**src/rtl/fir_mac_pkg.sv**
```systemverilog
// Shared types and helpers for the time-multiplexed FIR MAC.
package fir_mac_pkg;

    typedef enum logic [1:0] {IDLE, LOAD, ACC, DONE} firState_e;

    // Result of the round/saturate step: the clipped value plus a clip flag.
    typedef struct packed {
        logic              sat;
        logic signed [63:0] val;
    } roundSat_t;

    // The accumulator is wide enough to sum MAX_TAPS full-scale products without wrapping.
    function automatic int accWidth(input int inW, input int coeffW, input int maxTaps);
        return inW + coeffW + $clog2(maxTaps);
    endfunction

    // Round half-up by adding half an LSB before the arithmetic shift, then clip to outW bits.
    function automatic roundSat_t roundSat(input logic signed [63:0] acc, input int shift,
                                           input int outW);
        logic signed [63:0] r;
        logic signed [63:0] hi;
        logic signed [63:0] lo;
        roundSat_t          res;
        r = acc;
        if (shift > 0) r = (acc + (64'sd1 <<< (shift - 1))) >>> shift;
        hi = (64'sd1 <<< (outW - 1)) - 64'sd1;
        lo = -(64'sd1 <<< (outW - 1));
        res.sat = (r > hi) || (r < lo);
        res.val = (r > hi) ? hi : ((r < lo) ? lo : r);
        return res;
    endfunction

endpackage

```
**src/rtl/fir_coeff_bank.sv**
```systemverilog
// Coefficient register file: RAM-style write, registered readback, combinational MAC tap read.
module fir_coeff_bank #(
    parameter int MAX_TAPS = 33,
    parameter int COEFF_W  = 16,
    parameter int ADDR_W   = 6
) (
    input  logic               iClk_12M,
    input  logic               iRsn,
    input  logic               iWrEn,
    input  logic               iRdEn,
    input  logic [ADDR_W-1:0]  iAddr,
    input  logic [COEFF_W-1:0] iWrDt,
    output logic [COEFF_W-1:0] oRdDt,
    input  logic [ADDR_W-1:0]  iMacIdx,
    output logic [COEFF_W-1:0] oMacCoeff
);

    localparam logic [ADDR_W-1:0] LastAddr = ADDR_W'(MAX_TAPS - 1);

    logic [MAX_TAPS-1:0][COEFF_W-1:0] coeff;
    logic                             addrOk;

    // Addresses past the bank are dropped on write and read back as zero.
    assign addrOk    = (iAddr <= LastAddr);
    assign oMacCoeff = (iMacIdx <= LastAddr) ? coeff[iMacIdx] : '0;

    // Bank storage and readback register; readback holds when no read is issued.
    always_ff @(posedge iClk_12M or negedge iRsn) begin
        if (!iRsn) begin
            coeff <= '0;
            oRdDt <= '0;
        end else begin
            if (iWrEn && addrOk) coeff[iAddr] <= iWrDt;
            if (iRdEn) oRdDt <= addrOk ? coeff[iAddr] : '0;
        end
    end

endmodule

```
**src/rtl/param_fir_mac.sv**
```systemverilog
// Reconfigurable FIR: delay line, control FSM and one MAC that walks the taps one per clock.
module param_fir_mac
    import fir_mac_pkg::*;
#(
    parameter int IN_W     = 3,
    parameter int COEFF_W  = 16,
    parameter int OUT_W    = 16,
    parameter int MAX_TAPS = 33,
    parameter int SHIFT    = 0,
    parameter int ADDR_W   = 6
) (
    input  logic                    iClk_12M,
    input  logic                    iRsn,
    input  logic                    iEnSample,
    input  logic                    iCoeffUpdate,
    input  logic                    iCsnCoeff,
    input  logic                    iWrnCoeff,
    input  logic [ADDR_W-1:0]       iAddrCoeff,
    input  logic [COEFF_W-1:0]      iWrDtCoeff,
    output logic [COEFF_W-1:0]      oRdDtCoeff,
    input  logic [ADDR_W-1:0]       iNumOfTaps,
    input  logic signed [IN_W-1:0]  iFirIn,
    output logic signed [OUT_W-1:0] oFirOut,
    output logic                    oValid,
    output logic                    oSat,
    output logic                    oBusy,
    output logic                    oOverrun
);

    localparam int                ACC_W = accWidth(IN_W, COEFF_W, MAX_TAPS);
    localparam int                PROD_W = IN_W + COEFF_W;
    localparam logic [ADDR_W-1:0] MaxN = ADDR_W'(MAX_TAPS);

    firState_e                     state, nextState;
    logic [MAX_TAPS-1:0][IN_W-1:0] xLine;
    logic [ADDR_W-1:0]             numTaps, idx, nLatch;
    logic signed [ACC_W-1:0]       acc;
    logic [COEFF_W-1:0]            macCoeff;
    logic signed [PROD_W-1:0]      prod;
    roundSat_t                     rs;
    logic                          unusedRsBits;
    logic                          startSample, shiftLine, wrEn, rdEn;

    // A sample only starts a computation from IDLE; in LOAD it just primes the delay line.
    assign startSample = (state == IDLE) && !iCoeffUpdate && iEnSample;
    assign shiftLine   = startSample || ((state == LOAD) && iEnSample);
    assign nLatch      = (iNumOfTaps == '0) ? ADDR_W'(1)
                       : ((iNumOfTaps > MaxN) ? MaxN : iNumOfTaps);
    assign prod        = PROD_W'($signed(xLine[idx])) * PROD_W'($signed(macCoeff));
    assign rs          = roundSat(64'(acc), SHIFT, OUT_W);
    assign unusedRsBits = ^rs.val[63:OUT_W];
    assign wrEn        = (state == LOAD) && !iCsnCoeff && !iWrnCoeff;
    assign rdEn        = !iCsnCoeff && iWrnCoeff;
    assign oBusy       = (state != IDLE);

    fir_coeff_bank #(
        .MAX_TAPS(MAX_TAPS),
        .COEFF_W (COEFF_W),
        .ADDR_W  (ADDR_W)
    ) uBank (
        .iClk_12M (iClk_12M),
        .iRsn     (iRsn),
        .iWrEn    (wrEn),
        .iRdEn    (rdEn),
        .iAddr    (iAddrCoeff),
        .iWrDt    (iWrDtCoeff),
        .oRdDt    (oRdDtCoeff),
        .iMacIdx  (idx),
        .oMacCoeff(macCoeff)
    );

    // State register.
    always_ff @(posedge iClk_12M or negedge iRsn) begin
        if (!iRsn) state <= IDLE;
        else       state <= nextState;
    end

    // Next state: load requests win over samples; a running computation always finishes.
    always_comb begin
        nextState = state;
        unique case (state)
            IDLE: begin
                if (iCoeffUpdate)   nextState = LOAD;
                else if (iEnSample) nextState = ACC;
            end
            LOAD:    if (!iCoeffUpdate) nextState = IDLE;
            ACC:     if (idx == numTaps - ADDR_W'(1)) nextState = DONE;
            DONE:    nextState = iCoeffUpdate ? LOAD : IDLE;
            default: nextState = IDLE;
        endcase
    end

    // Delay line, MAC accumulation, output register and strobes.
    always_ff @(posedge iClk_12M or negedge iRsn) begin
        if (!iRsn) begin
            xLine    <= '0;
            numTaps  <= '0;
            idx      <= '0;
            acc      <= '0;
            oFirOut  <= '0;
            oValid   <= 1'b0;
            oSat     <= 1'b0;
            oOverrun <= 1'b0;
        end else begin
            oValid   <= 1'b0;
            oOverrun <= iEnSample && ((state == ACC) || (state == DONE));
            if (shiftLine) xLine <= {xLine[MAX_TAPS-2:0], iFirIn};
            if (startSample) begin
                numTaps <= nLatch;
                acc     <= '0;
                idx     <= '0;
            end else if (state == ACC) begin
                acc <= acc + ACC_W'(prod);
                idx <= idx + ADDR_W'(1);
            end
            if (state == DONE) begin
                oFirOut <= rs.val[OUT_W-1:0];
                oSat    <= rs.sat;
                oValid  <= 1'b1;
            end
        end
    end

endmodule

```
**config.mk**
```make
export PLATFORM = asap7
export DESIGN_NAME = param_fir_mac
export DESIGN_NICKNAME = d
export VERILOG_FILES = /design/src/rtl/fir_mac_pkg.sv /design/src/rtl/fir_coeff_bank.sv /design/src/rtl/param_fir_mac.sv
export SDC_FILE = /design/constraint.sdc
export NUM_CORES = 1
export LEC_CHECK = 0
export ABC_AREA = 1
export ABC_CLOCK_PERIOD_IN_PS = 780
export BUFFER_PORTS_ARGS = -buffer_cell BUFx2_ASAP7_75t_R
export CORE_ASPECT_RATIO = 1.25
export CORE_UTILIZATION = 55
export CORNER = BC
export DETAILED_ROUTE_END_ITERATION = 10
export PLACE_DENSITY = 0.73
export SLEW_MARGIN = 40
export SYNTH_ARGS = -nofsm -noshare
export SYNTH_HDL_FRONTEND = slang
export SYNTH_SLANG_ARGS = --single-unit
```
**constraint.sdc**
```tcl
# times in ps, capacitances in fF
create_clock -name iClk_12M -period 780 [get_ports iClk_12M]
set_clock_uncertainty 20 [all_clocks]
set_input_delay 156 -clock iClk_12M [delete_from_list [all_inputs] [get_ports iClk_12M]]
set_output_delay 156 -clock iClk_12M [all_outputs]
set_load 5 [all_outputs]
```
Word level (Yosys, flattened, before mapping):

Index checks and enable logic that the tools add are counted.

* $add $sub $neg: 3
* $mul: 1
* magnitude comparators: 8
* equality and inequality tests: 7
* mux-type cells: 26
* reduce and logical (&&, ||, !) cells: 20

Operator list (count)
* $bwmux 528: 1
* $bmux 16 s6: 2
* $mux 16: 7
* $demux 16 s6: 1
* $mux 25: 2
* $add 25x19->25: 1
* $gt 25x16->1 const B: 1
* $lt 25x16->1 const B: 1
* $mux 6: 4
* $mul 3x16->19: 1
* $bmux 3 s6: 1
* $lt 6x7->1 const B: 2
* $le 6x6->1 const B: 2
* $logic_and 1x1->1: 9
* $mux 2: 4
* $pmux 2 s4: 1
* $add 6x1->6 const B: 1
* $eq 6x6->1: 1
* $ge 6x1->1 const B: 1
* $gt 6x6->1 const B: 1
* $logic_not 6->1: 1
* $sub 6x1->6 const B: 1
* $eq 2x2->1 const B: 2
* $ne 2x2->1 const B: 2
* 9 further kinds: 15

* bits in registers: 701
* input port bits: 37
* output and inout port bits: 36

Logic depth before layout (Yosys ltp):

Gate-level depths: netlist (run 1).

* word-level depth: 7
* gate-level depth with buffers: 33
* gate-level depth less buffers: 30

Hierarchy:

A second synthesis (run 1) with hierarchy kept.

* cells, all modules: 5604
* area total of the unflattened synthesis: 726.376 um^2

Modules (own cells, without submodules)
* fir_coeff_bank: instances 1, cells each 4189, area an instance 546.808 um^2, sequential area each 206.220 um^2
* param_fir_mac: instances 1, cells each 1415, area an instance 179.567 um^2, sequential area each 59.516 um^2

Worst setup path after synthesis (run 1):

Ideal clock, no wire load.

* path type: register to register
* start point: reg idx[0]
* end point: reg acc[22]
* library setup time: 15.2 ps
* data arrival time: 663.2 ps
* data required time: 744.8 ps
* slack: 81.6 ps
* cell stages (with the launch flop): 34
* buffers on the path: 6
* period minus slack after synthesis: 698.4 ps
* cells stage by stage: DFFASRHQNx1 BUFx6f INVx3 BUFx3 BUFx3 BUFx2 BUFx2 BUFx2 AND3x1 OR4x1 AO32x1 NAND2x1 AO32x1 NAND2x1 FAx1 INVx1 FAx1 INVx1 FAx1 NAND2x1 INVx1 FAx1 INVx1 AO21x1 AND2x2 OA21x2 AO21x1 AO21x1 AND3x1 NAND2x1 OAI21x1 OAI21x1 NAND2x1 OAI21x1

* word-level cells in the longest chain between the ends: 7

RTL lines
* start, declared: RTL line param_fir_mac.sv:36 `logic [ADDR_W-1:0] numTaps, idx, nLatch;`
* start signal, assigned: RTL line param_fir_mac.sv:114 `idx <= idx + ADDR_W'(1);`
* $bmux 16 s6: RTL line fir_coeff_bank.sv:25 `assign oMacCoeff = (iMacIdx <= LastAddr) ? coeff[iMacIdx] : '0;`
* $mux 16 (implied by the code): RTL line fir_coeff_bank.sv:25
* $mux 16: RTL line fir_coeff_bank.sv:25
* $mul 3x16->19 *: RTL line param_fir_mac.sv:49 `assign prod = PROD_W'($signed(xLine[idx])) * PROD_W'($signed(macCoeff));`
* $add 25x19->25 *: RTL line param_fir_mac.sv:113 `acc <= acc + ACC_W'(prod);`
* $mux 25 *: RTL line param_fir_mac.sv:112 `end else if (state == ACC) begin`
* $mux 25 *: RTL line param_fir_mac.sv:108 `if (startSample) begin`
* end signal, assigned: RTL line param_fir_mac.sv:113
* end, declared: RTL line param_fir_mac.sv:37 `logic signed [ACC_W-1:0] acc;`

Mark *: on every way between the ends. The rest lies on a longest branch, timed or not. The select of a mux whose other input is x is not followed.
A chain may end at the register's enable or synchronous reset.

Final worst setup path (run 1):

* start point: reg idx[0]
* end point: reg acc[20]

The elaborated chain is that of the path after synthesis.

==> impl_metrics.sql, run 1 <==
INSERT INTO impl_metrics (metric_group, metric, value, unit) VALUES
('critical_path', 'critical_path.startpoint_type', 'register', ''),
('sta', 'finalSetupTns', '0', 'ps'),
('finish', 'layout-drive-gt1-share', '16.8', '%'),
('clocking', 'clkSlewWorstSetupHoldPaths', '14', 'ps'),
('finish', 'design.final.nets', '5746', ''),
('global_routing', 'overflow', '0', ''),
('clocking', 'cts_max_level', '2', ''),
('critical_path', 'cp_num_buf_inv', '7', ''),
('placed_design', 'io_buf_count', '72', ''),
('synthesis', 'synth.avg_cell_area', '0.129', 'sq um'),
('floorplanning', 'initial_core_util', '55.4', '%'),
('clocking', 'cts-root-buf', 'BUFx8_ASAP7_75t_R', ''),
('floorplanning', 'core_area', '1200', 'sq um'),
('critical_path', 'worstSetupPathType', 'register to register', ''),
('drt', 'routed_wirelength', '18300', 'um'),
('global_routing', 'groute.usage.overall', '15.9', '%'),
('synthesis', 'ys_async_sr_fraction', '100', '%'),
('drt', 'initialDrtViolationCount', '1309', ''),
('critical_path', 'critical_path.top_delay_family', 'compound AO/OA/AOI/OAI gates', ''),
('floorplanning', 'io-pin-count', '73', ''),
('power', 'combinational_cell_fraction_of_total_power', '65.7', '%'),
('clocking', 'tritoncts', 'built', ''),
('sta', 'worst-slew-pin-transition', '224', 'ps'),
('floorplanning', 'die_x', '33.1', 'um'),
('finish', 'fin_util', '59.3', '%'),
('power', 'p_sw_share', '45.8', '%'),
('power', 'power_per_cell_area', '10500', 'nW/um^2'),
('finish', 'fin_area', '710', 'sq um'),
('sta', 'hold-worst-slack', '21.7', 'ps'),
('sta', 'layout_min_cycle_time', '751', 'ps'),
('finish', 'antenna_cells_inserted', '0', ''),
('synthesis', 'proportion_of_synthesized_chip_area_in_sequential_cells', '40.0', '%'),
('synthesis', 'synth.ff_latch_count', '701', ''),
('clocking', 'post_cts_setup_driven_buffer_insertion_count', '0', ''),
('floorplanning', 'rows', '143', ''),
('sta', 'unrepaired_setup_endpoints_after_global_routing', 'false', ''),
('global_routing', 'grt_first_pass_wirelength', '26600', 'um'),
('synthesis', 'synthesis.instances', '5157', ''),
('worst_hold_path', 'hold_class', 'register to register', ''),
('clocking', 'holdBufCountCts', '0', ''),
('floorplanning', 'die-area', '1350', 'sq um'),
('finish', 'syn2layout_area_growth', '6.99', '%'),
('synthesis', 'dominantRegCellSynth', 'DFFASRHQNx1_ASAP7_75t_R', ''),
('sta', 'timing.final.setup_violations', '0', ''),
('power', 'p_leak', '0.388', 'uW'),
('synthesis', 'ys_types', '42', ''),
('sta', 'max_slew_margin', '30.1', '%'),
('critical_path', 'slowest_delay', '65', 'ps'),
('drt', 'detailedRoute.firstPassIterationCount', '4', ''),
('run', 'max_cap_violations', '0', ''),
('power', 'internal_power', '4030', 'uW'),
('clocking', 'clock_sink_count', '701', ''),
('clocking', 'worst_skew_pair.late_latency', '82', 'ps'),
('floorplanning', 'die_h', '40.8', 'um'),
('global_routing', 'most_used_routing_layer_in_global_routing', 'M3', ''),
('drt', 'wl_per_cell', '3.02', 'um'),
('critical_path', 'crit_end_category', 'register', ''),
('global_routing', 'grt_pass1_vias', '44173', ''),
('sta', 'post-route-period-util', '96.3', '%'),
('critical_path', 'timing.critical_path.fanout_max', '40', ''),
('power', 'clock_power_share', '14.1', '%'),
('power', 'switchingPower', '3400', 'uW'),
('drt', 'detail_route.drc_violations', '0', ''),
('critical_path', 'worstPathRequired', '818', 'ps'),
('global_routing', 'maximum_number_of_pins_on_one_net_before_global_route_repair', '121', ''),
('global_routing', 'm4_usage', '3.63', '%'),
('global_routing', 'global_route_m2_usage', '35.0', '%'),
('placed_design', 'post_detail_place_hpwl', '11800', 'um'),
('run_status', 'status', 'completed', ''),
('sta', 'timing_max_transition_violations_final', '0', ''),
('drt', 'post_drt_via_cell_ratio', '8.44', ''),
('clocking', 'clk_path_buf_depth', '3', ''),
('sta', 'max_freq', '1330', 'MHz'),
('global_routing', 'use_m3', '35.4', '%'),
('power', 'vdd_drop_max', '0.0116', 'V'),
('drt', 'vias', '51198', ''),
('placed_design', 'place.gp.congestion', '0.630', ''),
('synthesis', 'synth-warning-count', '1', ''),
('placed_design', 'detailed_place.area', '690', 'sq um'),
('sta', 'finalHoldViolations', '0', ''),
('synthesis', 'synth.cell_area', '664', 'sq um'),
('clocking', 'cts_inserted_buffers', '38', ''),
('power', 'seq_power_share', '20.1', '%'),
('critical_path', 'critPathArrivalTime', '789', 'ps'),
('critical_path', 'timing.critical_path.slowest_stage_cell', 'FAx1_ASAP7_75t_R', ''),
('drt', 'detail-route-antenna-nets', '0', '');
==> worst register-to-register path: cells and delay by family (launching register included) <==
| kind | cells | stage delay (ps) |
|---|---|---|
| AOI/OAI and AO/OA | 12 | 184 |
| and+or+nand+nor | 6 | 106 |
| xor gates and xnor gates | 1 | 21 |
| buffers and inverters | 7 | 189 |
| adders and majority gates | 4 | 163 |
| DFF | 1 | 49 |
==> synth_stat cells (7+ instances only) <==
library cell | n | area [sq um]
OA211x2_ASAP7_75t_R | 170 | 19.8
AO221x1_ASAP7_75t_R | 33 | 4.81
OR4x1_ASAP7_75t_R | 98 | 10.0
AOI21x1_ASAP7_75t_R | 146 | 17.0
XOR2x2_ASAP7_75t_R | 38 | 6.09
NAND3x1_ASAP7_75t_R | 13 | 2.08
OA21x2_ASAP7_75t_R | 332 | 33.9
FAx1_ASAP7_75t_R | 32 | 6.53
AO32x1_ASAP7_75t_R | 50 | 5.83
AO22x1_ASAP7_75t_R | 110 | 14.4
OR2x2_ASAP7_75t_R | 13 | 1.14
INVx1_ASAP7_75t_R | 602 | 26.3
OAI21x1_ASAP7_75t_R | 134 | 15.6
NOR2x1_ASAP7_75t_R | 541 | 47.3
AND3x1_ASAP7_75t_R | 141 | 12.3
NAND2x1_ASAP7_75t_R | 682 | 59.7
OA22x2_ASAP7_75t_R | 19 | 2.77
BUFx6f_ASAP7_75t_R | 10 | 1.46
AOI22x1_ASAP7_75t_R | 7 | 1.02
OAI22x1_ASAP7_75t_R | 10 | 1.46
DFFASRHQNx1_ASAP7_75t_R | 701 | 266
AND2x2_ASAP7_75t_R | 87 | 7.61
AO21x1_ASAP7_75t_R | 742 | 64.9
BUFx2_ASAP7_75t_R | 381 | 27.8
BUFx3_ASAP7_75t_R | 18 | 1.57
==> cell usage in the layout, fill, tap and decap left out, drive strengths merged <==
cell type and n:
MAJ 2, AND3 141, XNOR2 6, FA 32, OA221 4, NOR3 5, BUF 253, AO221 33
XOR2 38, AOI211 2, DFFASRHQN 701, INV 618, OA21 332, NOR2 542, TIEHI 701, OR4 98
AO21 742, AOI21 146, OR3 5, OA211 170, AOI22 7, OR2 13, NAND2 685, AOI221 1
AND2 88, OA22 19, AND5 2, OR5 2, AO22 110, NAND3 13, AO32 50, OAI22 10
OAI21 134
==> logic make-up after synthesis <==
logic type / synth area share [%]
AOI/OAI and AO/OA: 27.6
and+or+nand+nor: 21.5
buffers and inverters: 8.85
DFF: 40.0
xor gates and xnor gates: 1.06
adders and majority gates: 1.02
other: 0.00659
==> final timing paths <==
check | endpoint | depth (start not counted) | start | slack (ps)
setup / recovery | acc[20] | 30 | idx[0] | 29
hold / removal | oSat | 1 | oSat | 22
setup reg to reg | acc[20] | 30 | idx[0] | 29
hold reg to reg | oSat | 1 | oSat | 22
max in group asynchronous | uBank.oRdDt[2] | 3 | iRsn | 479
min in group asynchronous | uBank.coeff[363] | 1 | iRsn | 61
==> through the flow <==
step	setup slack [ps]	total power, uW	instances
final	29.1	7430	6063
after global routing	3.03	7650	6063
after CTS	35.2	7370	6045
after detailed placement	40.1	6340	5977
after global placement	50.4	6310	5972
after floorplan	81.6	5840	5857
==> routing by layer <==
metal	up-vias	routed length, um
M1	17376	-
M6	4	14
M5	14	557
M2	28750	5420
M7	-	21
M4	350	2760
M3	4704	9570
==> layout make-up <==
| type | count | area [sq um] |
|---|---|---|
| Tie cell | 701 | 30.7 |
| Tap cell | 358 | 10.4 |
| Clock inverter | 9 | 0.714 |
| Inverter | 609 | 26.9 |
| Sequential cell | 701 | 266 |
| Multi-Input combinational cell | 3432 | 340 |
| Clock buffer | 59 | 15.4 |
| Timing Repair Buffer | 194 | 20.6 |
| Fill cell | 6455 | 488 |
==> power groups by stage <==
stage,Clock (uW),Combinational [uW],Sequential (uW)
6_report,1050,4880,1500
5_1_grt,1080,5060,1510
4_1_cts,1050,4830,1500
3_5_place_dp,0,4820,1520
3_3_place_gp,0,4790,1520
2_1_floorplan,0,4350,1480
==> sequential cells by signal, summed over array words and instances (netlist names) <==
register,cells
acc,25
idx,6
numTaps,6
oFirOut,16
oOverrun,1
oSat,1
oValid,1
state,2
uBank.coeff,528
uBank.oRdDt,16
xLine,99
==> timing repair <==
action	CTS	global route
endpoints found under the setup margin	0	2
gates resized for setup	0	1
hold endpoints to repair	0	0
Power figures use the tool's default switching activity.
==> inputs of run 2 (changes only) <==
Settings changed: CAP_MARGIN set to 20, CORE_MARGIN set to 2.5.
==> impl_metrics.sql, run 2 (synthesized netlist as in run 1, its figures left out) <==
INSERT INTO impl_metrics (metric_group, metric, value, unit) VALUES
('sta', 'post-route-period-util', '96.2', '%'),
('sta', 'finalHoldViolations', '0', ''),
('global_routing', 'global_route_m2_usage', '29.6', '%'),
('sta', 'unrepaired_setup_endpoints_after_global_routing', 'false', ''),
('global_routing', 'grt_pass1_vias', '43845', ''),
('power', 'switchingPower', '3410', 'uW'),
('worst_hold_path', 'hold_class', 'register to register', ''),
('finish', 'commonest_non_fill_non_tap_cells_in_the_layout', 'AO21x1_ASAP7_75t_R, DFFASRHQNx1_ASAP7_75t_R, TIEHIx1_ASAP7_75t_R, NAND2x1_ASAP7_75t_R, INVx1_ASAP7_75t_R', ''),
('run', 'max_cap_violations', '0', ''),
('power', 'vdd_drop_max', '0.0116', 'V'),
('finish', 'syn2layout_area_growth', '7.03', '%'),
('global_routing', 'use_m3', '29.9', '%'),
('finish', 'multiInputGateArea', '340', 'sq um'),
('global_routing', 'overflow', '0', ''),
('finish', 'fin_area', '711', 'sq um'),
('critical_path', 'worstPathRequired', '822', 'ps'),
('floorplanning', 'io-pin-count', '73', ''),
('run_status', 'status', 'completed', ''),
('placed_design', 'detailed_place.area', '692', 'sq um'),
('power', 'p_leak', '0.389', 'uW'),
('clocking', 'holdBufCountCts', '0', ''),
('global_routing', 'maximum_number_of_pins_on_one_net_before_global_route_repair', '112', ''),
('floorplanning', 'rows', '143', ''),
('finish', 'layout.filler_cells', '6417', ''),
('power', 'p_sw_share', '46.1', '%'),
('floorplanning', 'core_area', '1200', 'sq um'),
('floorplanning', 'die_x', '36.1', 'um'),
('sta', 'finalSetupTns', '0', 'ps'),
('power', 'clock_power_share', '13.8', '%'),
('power', 'combinational_cell_fraction_of_total_power', '66.0', '%'),
('finish', 'largest_reg_flops', '528', ''),
('clocking', 'cts_inserted_buffers', '38', ''),
('placed_design', 'io_buf_count', '72', ''),
('clocking', 'worst_skew_pair.late_latency', '80', 'ps'),
('sta', 'max_slew_margin', '30.1', '%'),
('drt', 'detail_route.drc_violations', '0', ''),
('finish', 'layout-drive-gt1-share', '16.7', '%'),
('sta', 'max_freq', '1330', 'MHz'),
('floorplanning', 'die-area', '1580', 'sq um'),
('finish', 'design.final.nets', '5749', ''),
('drt', 'wl_per_cell', '3.04', 'um'),
('clocking', 'post_cts_setup_driven_buffer_insertion_count', '0', ''),
('finish', 'finish.cell_count_without_fillers', '6065', ''),
('global_routing', 'most_used_routing_layer_in_global_routing', 'M3', ''),
('placed_design', 'post_detail_place_hpwl', '12000', 'um'),
('critical_path', 'crit_end_category', 'register', ''),
('sta', 'layout_min_cycle_time', '750', 'ps'),
('global_routing', 'grt_first_pass_wirelength', '26700', 'um'),
('sta', 'timing.final.setup_violations', '0', ''),
('drt', 'detail-route-antenna-nets', '0', ''),
('finish', 'regMostFlops', 'uBank.coeff', ''),
('placed_design', 'dp_cells', '5986', ''),
('global_routing', 'groute.usage.overall', '13.5', '%'),
('critical_path', 'critical_path.startpoint_type', 'register', ''),
('clocking', 'clkSlewWorstSetupHoldPaths', '15', 'ps'),
('clocking', 'clk_path_buf_depth', '3', ''),
('power', 'seq_power_share', '20.3', '%'),
('floorplanning', 'initial_core_util', '55.5', '%'),
('power', 'internal_power', '3990', 'uW'),
('drt', 'routed_wirelength', '18400', 'um'),
('power', 'power_per_cell_area', '10400', 'nW/um^2'),
('finish', 'most_common_library_cell_in_the_layout_ignoring_fill_and_taps', 'AO21x1_ASAP7_75t_R', ''),
('finish', 'final-seq-area', '266', 'sq um'),
('clocking', 'tritoncts', 'built', ''),
('finish', 'antenna_cells_inserted', '0', ''),
('drt', 'vias', '50701', ''),
('critical_path', 'timing.critical_path.slowest_stage_cell', 'DFFASRHQNx1_ASAP7_75t_R', ''),
('floorplanning', 'die_h', '43.8', 'um'),
('clocking', 'clock_sink_count', '701', ''),
('critical_path', 'worstSetupPathType', 'register to register', ''),
('sta', 'timing_max_transition_violations_final', '0', ''),
('drt', 'detailedRoute.firstPassIterationCount', '4', ''),
('critical_path', 'cp_num_buf_inv', '4', ''),
('finish', 'top_regs', 'uBank.coeff (528), xLine (99), acc (25)', ''),
('drt', 'post_drt_via_cell_ratio', '8.36', ''),
('critical_path', 'critPathArrivalTime', '792', 'ps'),
('clocking', 'cts-root-buf', 'BUFx8_ASAP7_75t_R', ''),
('global_routing', 'm4_usage', '3.26', '%'),
('drt', 'initialDrtViolationCount', '1482', ''),
('critical_path', 'timing.critical_path.fanout_max', '24', ''),
('critical_path', 'slowest_delay', '66', 'ps'),
('placed_design', 'place.gp.congestion', '0.603', ''),
('clocking', 'cts_max_level', '2', ''),
('critical_path', 'critical_path.top_delay_family', 'simple AND/OR/NAND/NOR gates', ''),
('critical_path', 'path_common_cell', 'NAND2x1_ASAP7_75t_R', ''),
('clocking', 'postCtsResizedCells', '0', ''),
('sta', 'hold-worst-slack', '20.5', 'ps'),
('sta', 'worst-slew-pin-transition', '224', 'ps');
==> run 2: changes by cell type in the layout (fill, tap and decap cells not counted), sizes merged <==
| cell | previous run | this run |
|---|---|---|
| CKINVDC | 0 | 1 |
| BUF | 253 | 254 |
==> run 2: worst paths after layout <==
path                         from                to  slack, ps  cells after the start
max                        idx[1]           acc[22]         30                     29
min                          oSat              oSat         20                      1
max reg2reg                idx[1]           acc[22]         30                     29
min reg2reg                  oSat              oSat         20                      1
max in group asynchronous    iRsn  uBank.coeff[142]        468                      4
min in group asynchronous    iRsn         xLine[30]         65                      1
==> run 2: metal layers <==
metal	wire [um]	share of wire, %
M2	5460	30
M3	9570	52
M4	2780	15
M5	628	3.4
M6	2	0.011
M7	0	0
==> run 2: cell type report <==
type | instances | share of cell area [%]
Tie cell | 701 | 4.31
Tap cell | 358 | 1.47
Multi-Input combinational cell | 3432 | 47.8
Sequential cell | 701 | 37.4
Clock buffer | 57 | 2.01
Clock inverter | 10 | 0.166
Timing Repair Buffer | 197 | 3.07
Inverter | 609 | 3.78
==> run 2: per-stage QoR <==
step	setup WS, ps	power [uW]	utilization [%]
5_1_grt	2.10	7610	59.4
4_1_cts	38.9	7340	59.1
2_1_floorplan	81.6	5840	-
3_5_place_dp	42.4	6340	57.8
3_3_place_gp	48.1	6310	57.6
6_report	29.8	7400	59.4
==> run 2: power by group through the flow <==
stage | sequential [uW] | combinational [uW] | clock, uW
finish | 1500 | 4880 | 1020
global route | 1510 | 5050 | 1050
CTS | 1500 | 4830 | 1010
detailed placement | 1520 | 4820 | 0
global placement | 1520 | 4780 | 0
floorplan | 1480 | 4350 | 0
==> run 2: worst reg2reg max path, delay by kind of cell, from the launching register on <==
family | cells | stage delay, ps
DFF | 1 | 66
adders and majority gates | 2 | 91
xor gates and xnor gates | 1 | 37
and+or+nand+nor | 12 | 197
AOI/OAI and AO/OA | 10 | 193
buffers and inverters | 4 | 133
==> inputs of run 3 (changes only) <==
Settings changed: CORE_ASPECT_RATIO 1.25 to not set, CORE_MARGIN 2.5 to not set.
==> impl_metrics.sql, run 3 (synthesized netlist as in run 1, its figures left out) <==
INSERT INTO impl_metrics (metric_group, metric, value, unit) VALUES
('finish', 'most_common_library_cell_in_the_layout_ignoring_fill_and_taps', 'AO21x1_ASAP7_75t_R', ''),
('critical_path', 'timing.critical_path.fanout_max', '78', ''),
('floorplanning', 'die_h', '36.7', 'um'),
('global_routing', 'grt_pass1_vias', '44005', ''),
('finish', 'largest_reg_flops', '528', ''),
('critical_path', 'crit_end_category', 'register', ''),
('critical_path', 'slowest_delay', '68', 'ps'),
('drt', 'initialDrtViolationCount', '1584', ''),
('placed_design', 'post_detail_place_hpwl', '11700', 'um'),
('drt', 'routed_wirelength', '18100', 'um'),
('sta', 'unrepaired_setup_endpoints_after_global_routing', 'false', ''),
('clocking', 'clock_sink_count', '701', ''),
('floorplanning', 'core_area', '1200', 'sq um'),
('power', 'vdd_drop_max', '0.00965', 'V'),
('global_routing', 'grt_first_pass_wirelength', '26400', 'um'),
('drt', 'detailedRoute.firstPassIterationCount', '4', ''),
('sta', 'max_freq', '1340', 'MHz'),
('finish', 'antenna_cells_inserted', '0', ''),
('critical_path', 'timing.critical_path.slowest_stage_cell', 'DFFASRHQNx1_ASAP7_75t_R', ''),
('drt', 'post_drt_via_cell_ratio', '8.46', ''),
('run', 'max_cap_violations', '0', ''),
('floorplanning', 'io-pin-count', '73', ''),
('worst_hold_path', 'hold_class', 'register to register', ''),
('finish', 'commonest_non_fill_non_tap_cells_in_the_layout', 'AO21x1_ASAP7_75t_R, DFFASRHQNx1_ASAP7_75t_R, TIEHIx1_ASAP7_75t_R, NAND2x1_ASAP7_75t_R, INVx1_ASAP7_75t_R', ''),
('floorplanning', 'die_x', '36.7', 'um'),
('critical_path', 'critical_path.startpoint_type', 'register', ''),
('finish', 'fin_area', '709', 'sq um'),
('clocking', 'tritoncts', 'built', ''),
('critical_path', 'path_common_cell', 'OAI21x1_ASAP7_75t_R', ''),
('clocking', 'cts_inserted_buffers', '38', ''),
('floorplanning', 'die-area', '1350', 'sq um'),
('critical_path', 'critPathArrivalTime', '785', 'ps'),
('sta', 'finalSetupTns', '0', 'ps'),
('drt', 'detail-route-antenna-nets', '0', ''),
('global_routing', 'maximum_number_of_pins_on_one_net_before_global_route_repair', '115', ''),
('clocking', 'post_cts_setup_driven_buffer_insertion_count', '0', ''),
('drt', 'wl_per_cell', '3.00', 'um'),
('placed_design', 'io_buf_count', '72', ''),
('floorplanning', 'initial_core_util', '55.4', '%'),
('finish', 'syn2layout_area_growth', '6.72', '%'),
('finish', 'design.final.nets', '5742', ''),
('clocking', 'clkSlewWorstSetupHoldPaths', '18', 'ps'),
('global_routing', 'groute.usage.overall', '15.8', '%'),
('drt', 'detail_route.drc_violations', '0', ''),
('global_routing', 'overflow', '0', ''),
('sta', 'post-route-period-util', '95.5', '%'),
('drt', 'vias', '50948', ''),
('finish', 'top_regs', 'uBank.coeff (528), xLine (99), acc (25)', ''),
('sta', 'timing.final.setup_violations', '0', ''),
('clocking', 'clk_path_buf_depth', '3', ''),
('power', 'power_per_cell_area', '10500', 'nW/um^2'),
('sta', 'finalHoldViolations', '0', ''),
('sta', 'timing_max_transition_violations_final', '0', ''),
('sta', 'layout_min_cycle_time', '745', 'ps'),
('critical_path', 'worstPathRequired', '820', 'ps'),
('power', 'p_leak', '0.386', 'uW'),
('run_status', 'status', 'completed', ''),
('sta', 'max_slew_margin', '29.0', '%'),
('clocking', 'cts_max_level', '2', ''),
('sta', 'worst-slew-pin-transition', '227', 'ps'),
('critical_path', 'worstSetupPathType', 'register to register', ''),
('placed_design', 'detailed_place.area', '691', 'sq um'),
('clocking', 'worst_skew_pair.late_latency', '80', 'ps'),
('finish', 'layout-drive-gt1-share', '16.8', '%'),
('clocking', 'cts-root-buf', 'BUFx8_ASAP7_75t_R', ''),
('finish', 'regMostFlops', 'uBank.coeff', ''),
('clocking', 'holdBufCountCts', '0', ''),
('clocking', 'postCtsResizedCells', '0', ''),
('finish', 'layout.filler_cells', '6486', ''),
('floorplanning', 'rows', '128', ''),
('placed_design', 'place.gp.congestion', '0.617', '');
run 3: cell types whose count changed in the layout (fill, tap and decap cells not counted), moves of 2 or more:
| cell | previous run | this run |
|---|---|---|
| BUFx3_ASAP7_75t_R | 72 | 78 |
| BUFx6f_ASAP7_75t_R | 41 | 28 |
| BUFx2_ASAP7_75t_R | 78 | 76 |
| BUFx24_ASAP7_75t_R | 2 | 0 |
| BUFx12_ASAP7_75t_R | 3 | 9 |
| NAND2x1_ASAP7_75t_R | 681 | 673 |
| NAND2x2_ASAP7_75t_R | 4 | 12 |
run 3: path summary, 6_finish.rpt:
path,slack [ps],depth (start not counted),to,start
worst min-delay path,20,1,oSat,oSat
min in group asynchronous,85,2,uBank.coeff[372],iRsn
worst min register to register,20,1,oSat,oSat
worst max register to register,35,30,acc[22],idx[1]
worst max-delay path,35,30,acc[22],idx[1]
max in group asynchronous,494,4,oFirOut[4],iRsn
run 3: where the power goes:
| group | internal (uW) | total [uW] | leakage (uW) | switching, uW |
|---|---|---|---|---|
| logic | 2160 | 4870 | 0.291 | 2710 |
| clock network | 546 | 1040 | 0.0153 | 491 |
| registers | 1320 | 1500 | 0.0794 | 183 |
| total | 4020 | 7410 | 0.386 | 3390 |
run 3: cell type report:
class	instances	area, sq um	share of cell area (%)
Inverter	609	26.9	3.79
Timing Repair Buffer	190	20.1	2.83
Sequential cell	701	266	37.5
Tap cell	321	9.36	1.32
Clock inverter	7	0.612	0.0864
Tie cell	701	30.7	4.33
Clock buffer	59	15.1	2.14
Multi-Input combinational cell	3432	340	48.0
run 3: worst max-delay path: cells and delay by family, from the launching register on:
| kind | cells | cell delay [ps] |
|---|---|---|
| compound gates | 12 | 197 |
| fa+ha+maj | 4 | 163 |
| buf+inv | 6 | 96 |
| flops | 1 | 68 |
| simple gates | 8 | 124 |
run 3: stage by stage:
stage          instances  setup slack, ps  power [uW]  hold slack [ps]  util (%)
2_1_floorplan       5857             81.6        5840             18.5         -
3_3_place_gp        5934             67.6        6300             20.1      57.4
3_5_place_dp        5944             60.9        6340             19.8      57.6
4_1_cts             6010             56.5        7360             20.2      59.0
5_1_grt             6020             20.9        7640             20.8      59.1
6_report            6020             34.8        7410             20.0      59.1
run 3: per-layer routing:
layer  up-vias  GRT usage [%]  routed length, um
M7           -          0.283                 38
M6           6        0.00917                 17
M3        4725           33.3               9070
M2       28454           36.9               5610
M4         378           3.49               2820
M5          19           3.16                521
M1       17366              -                  -
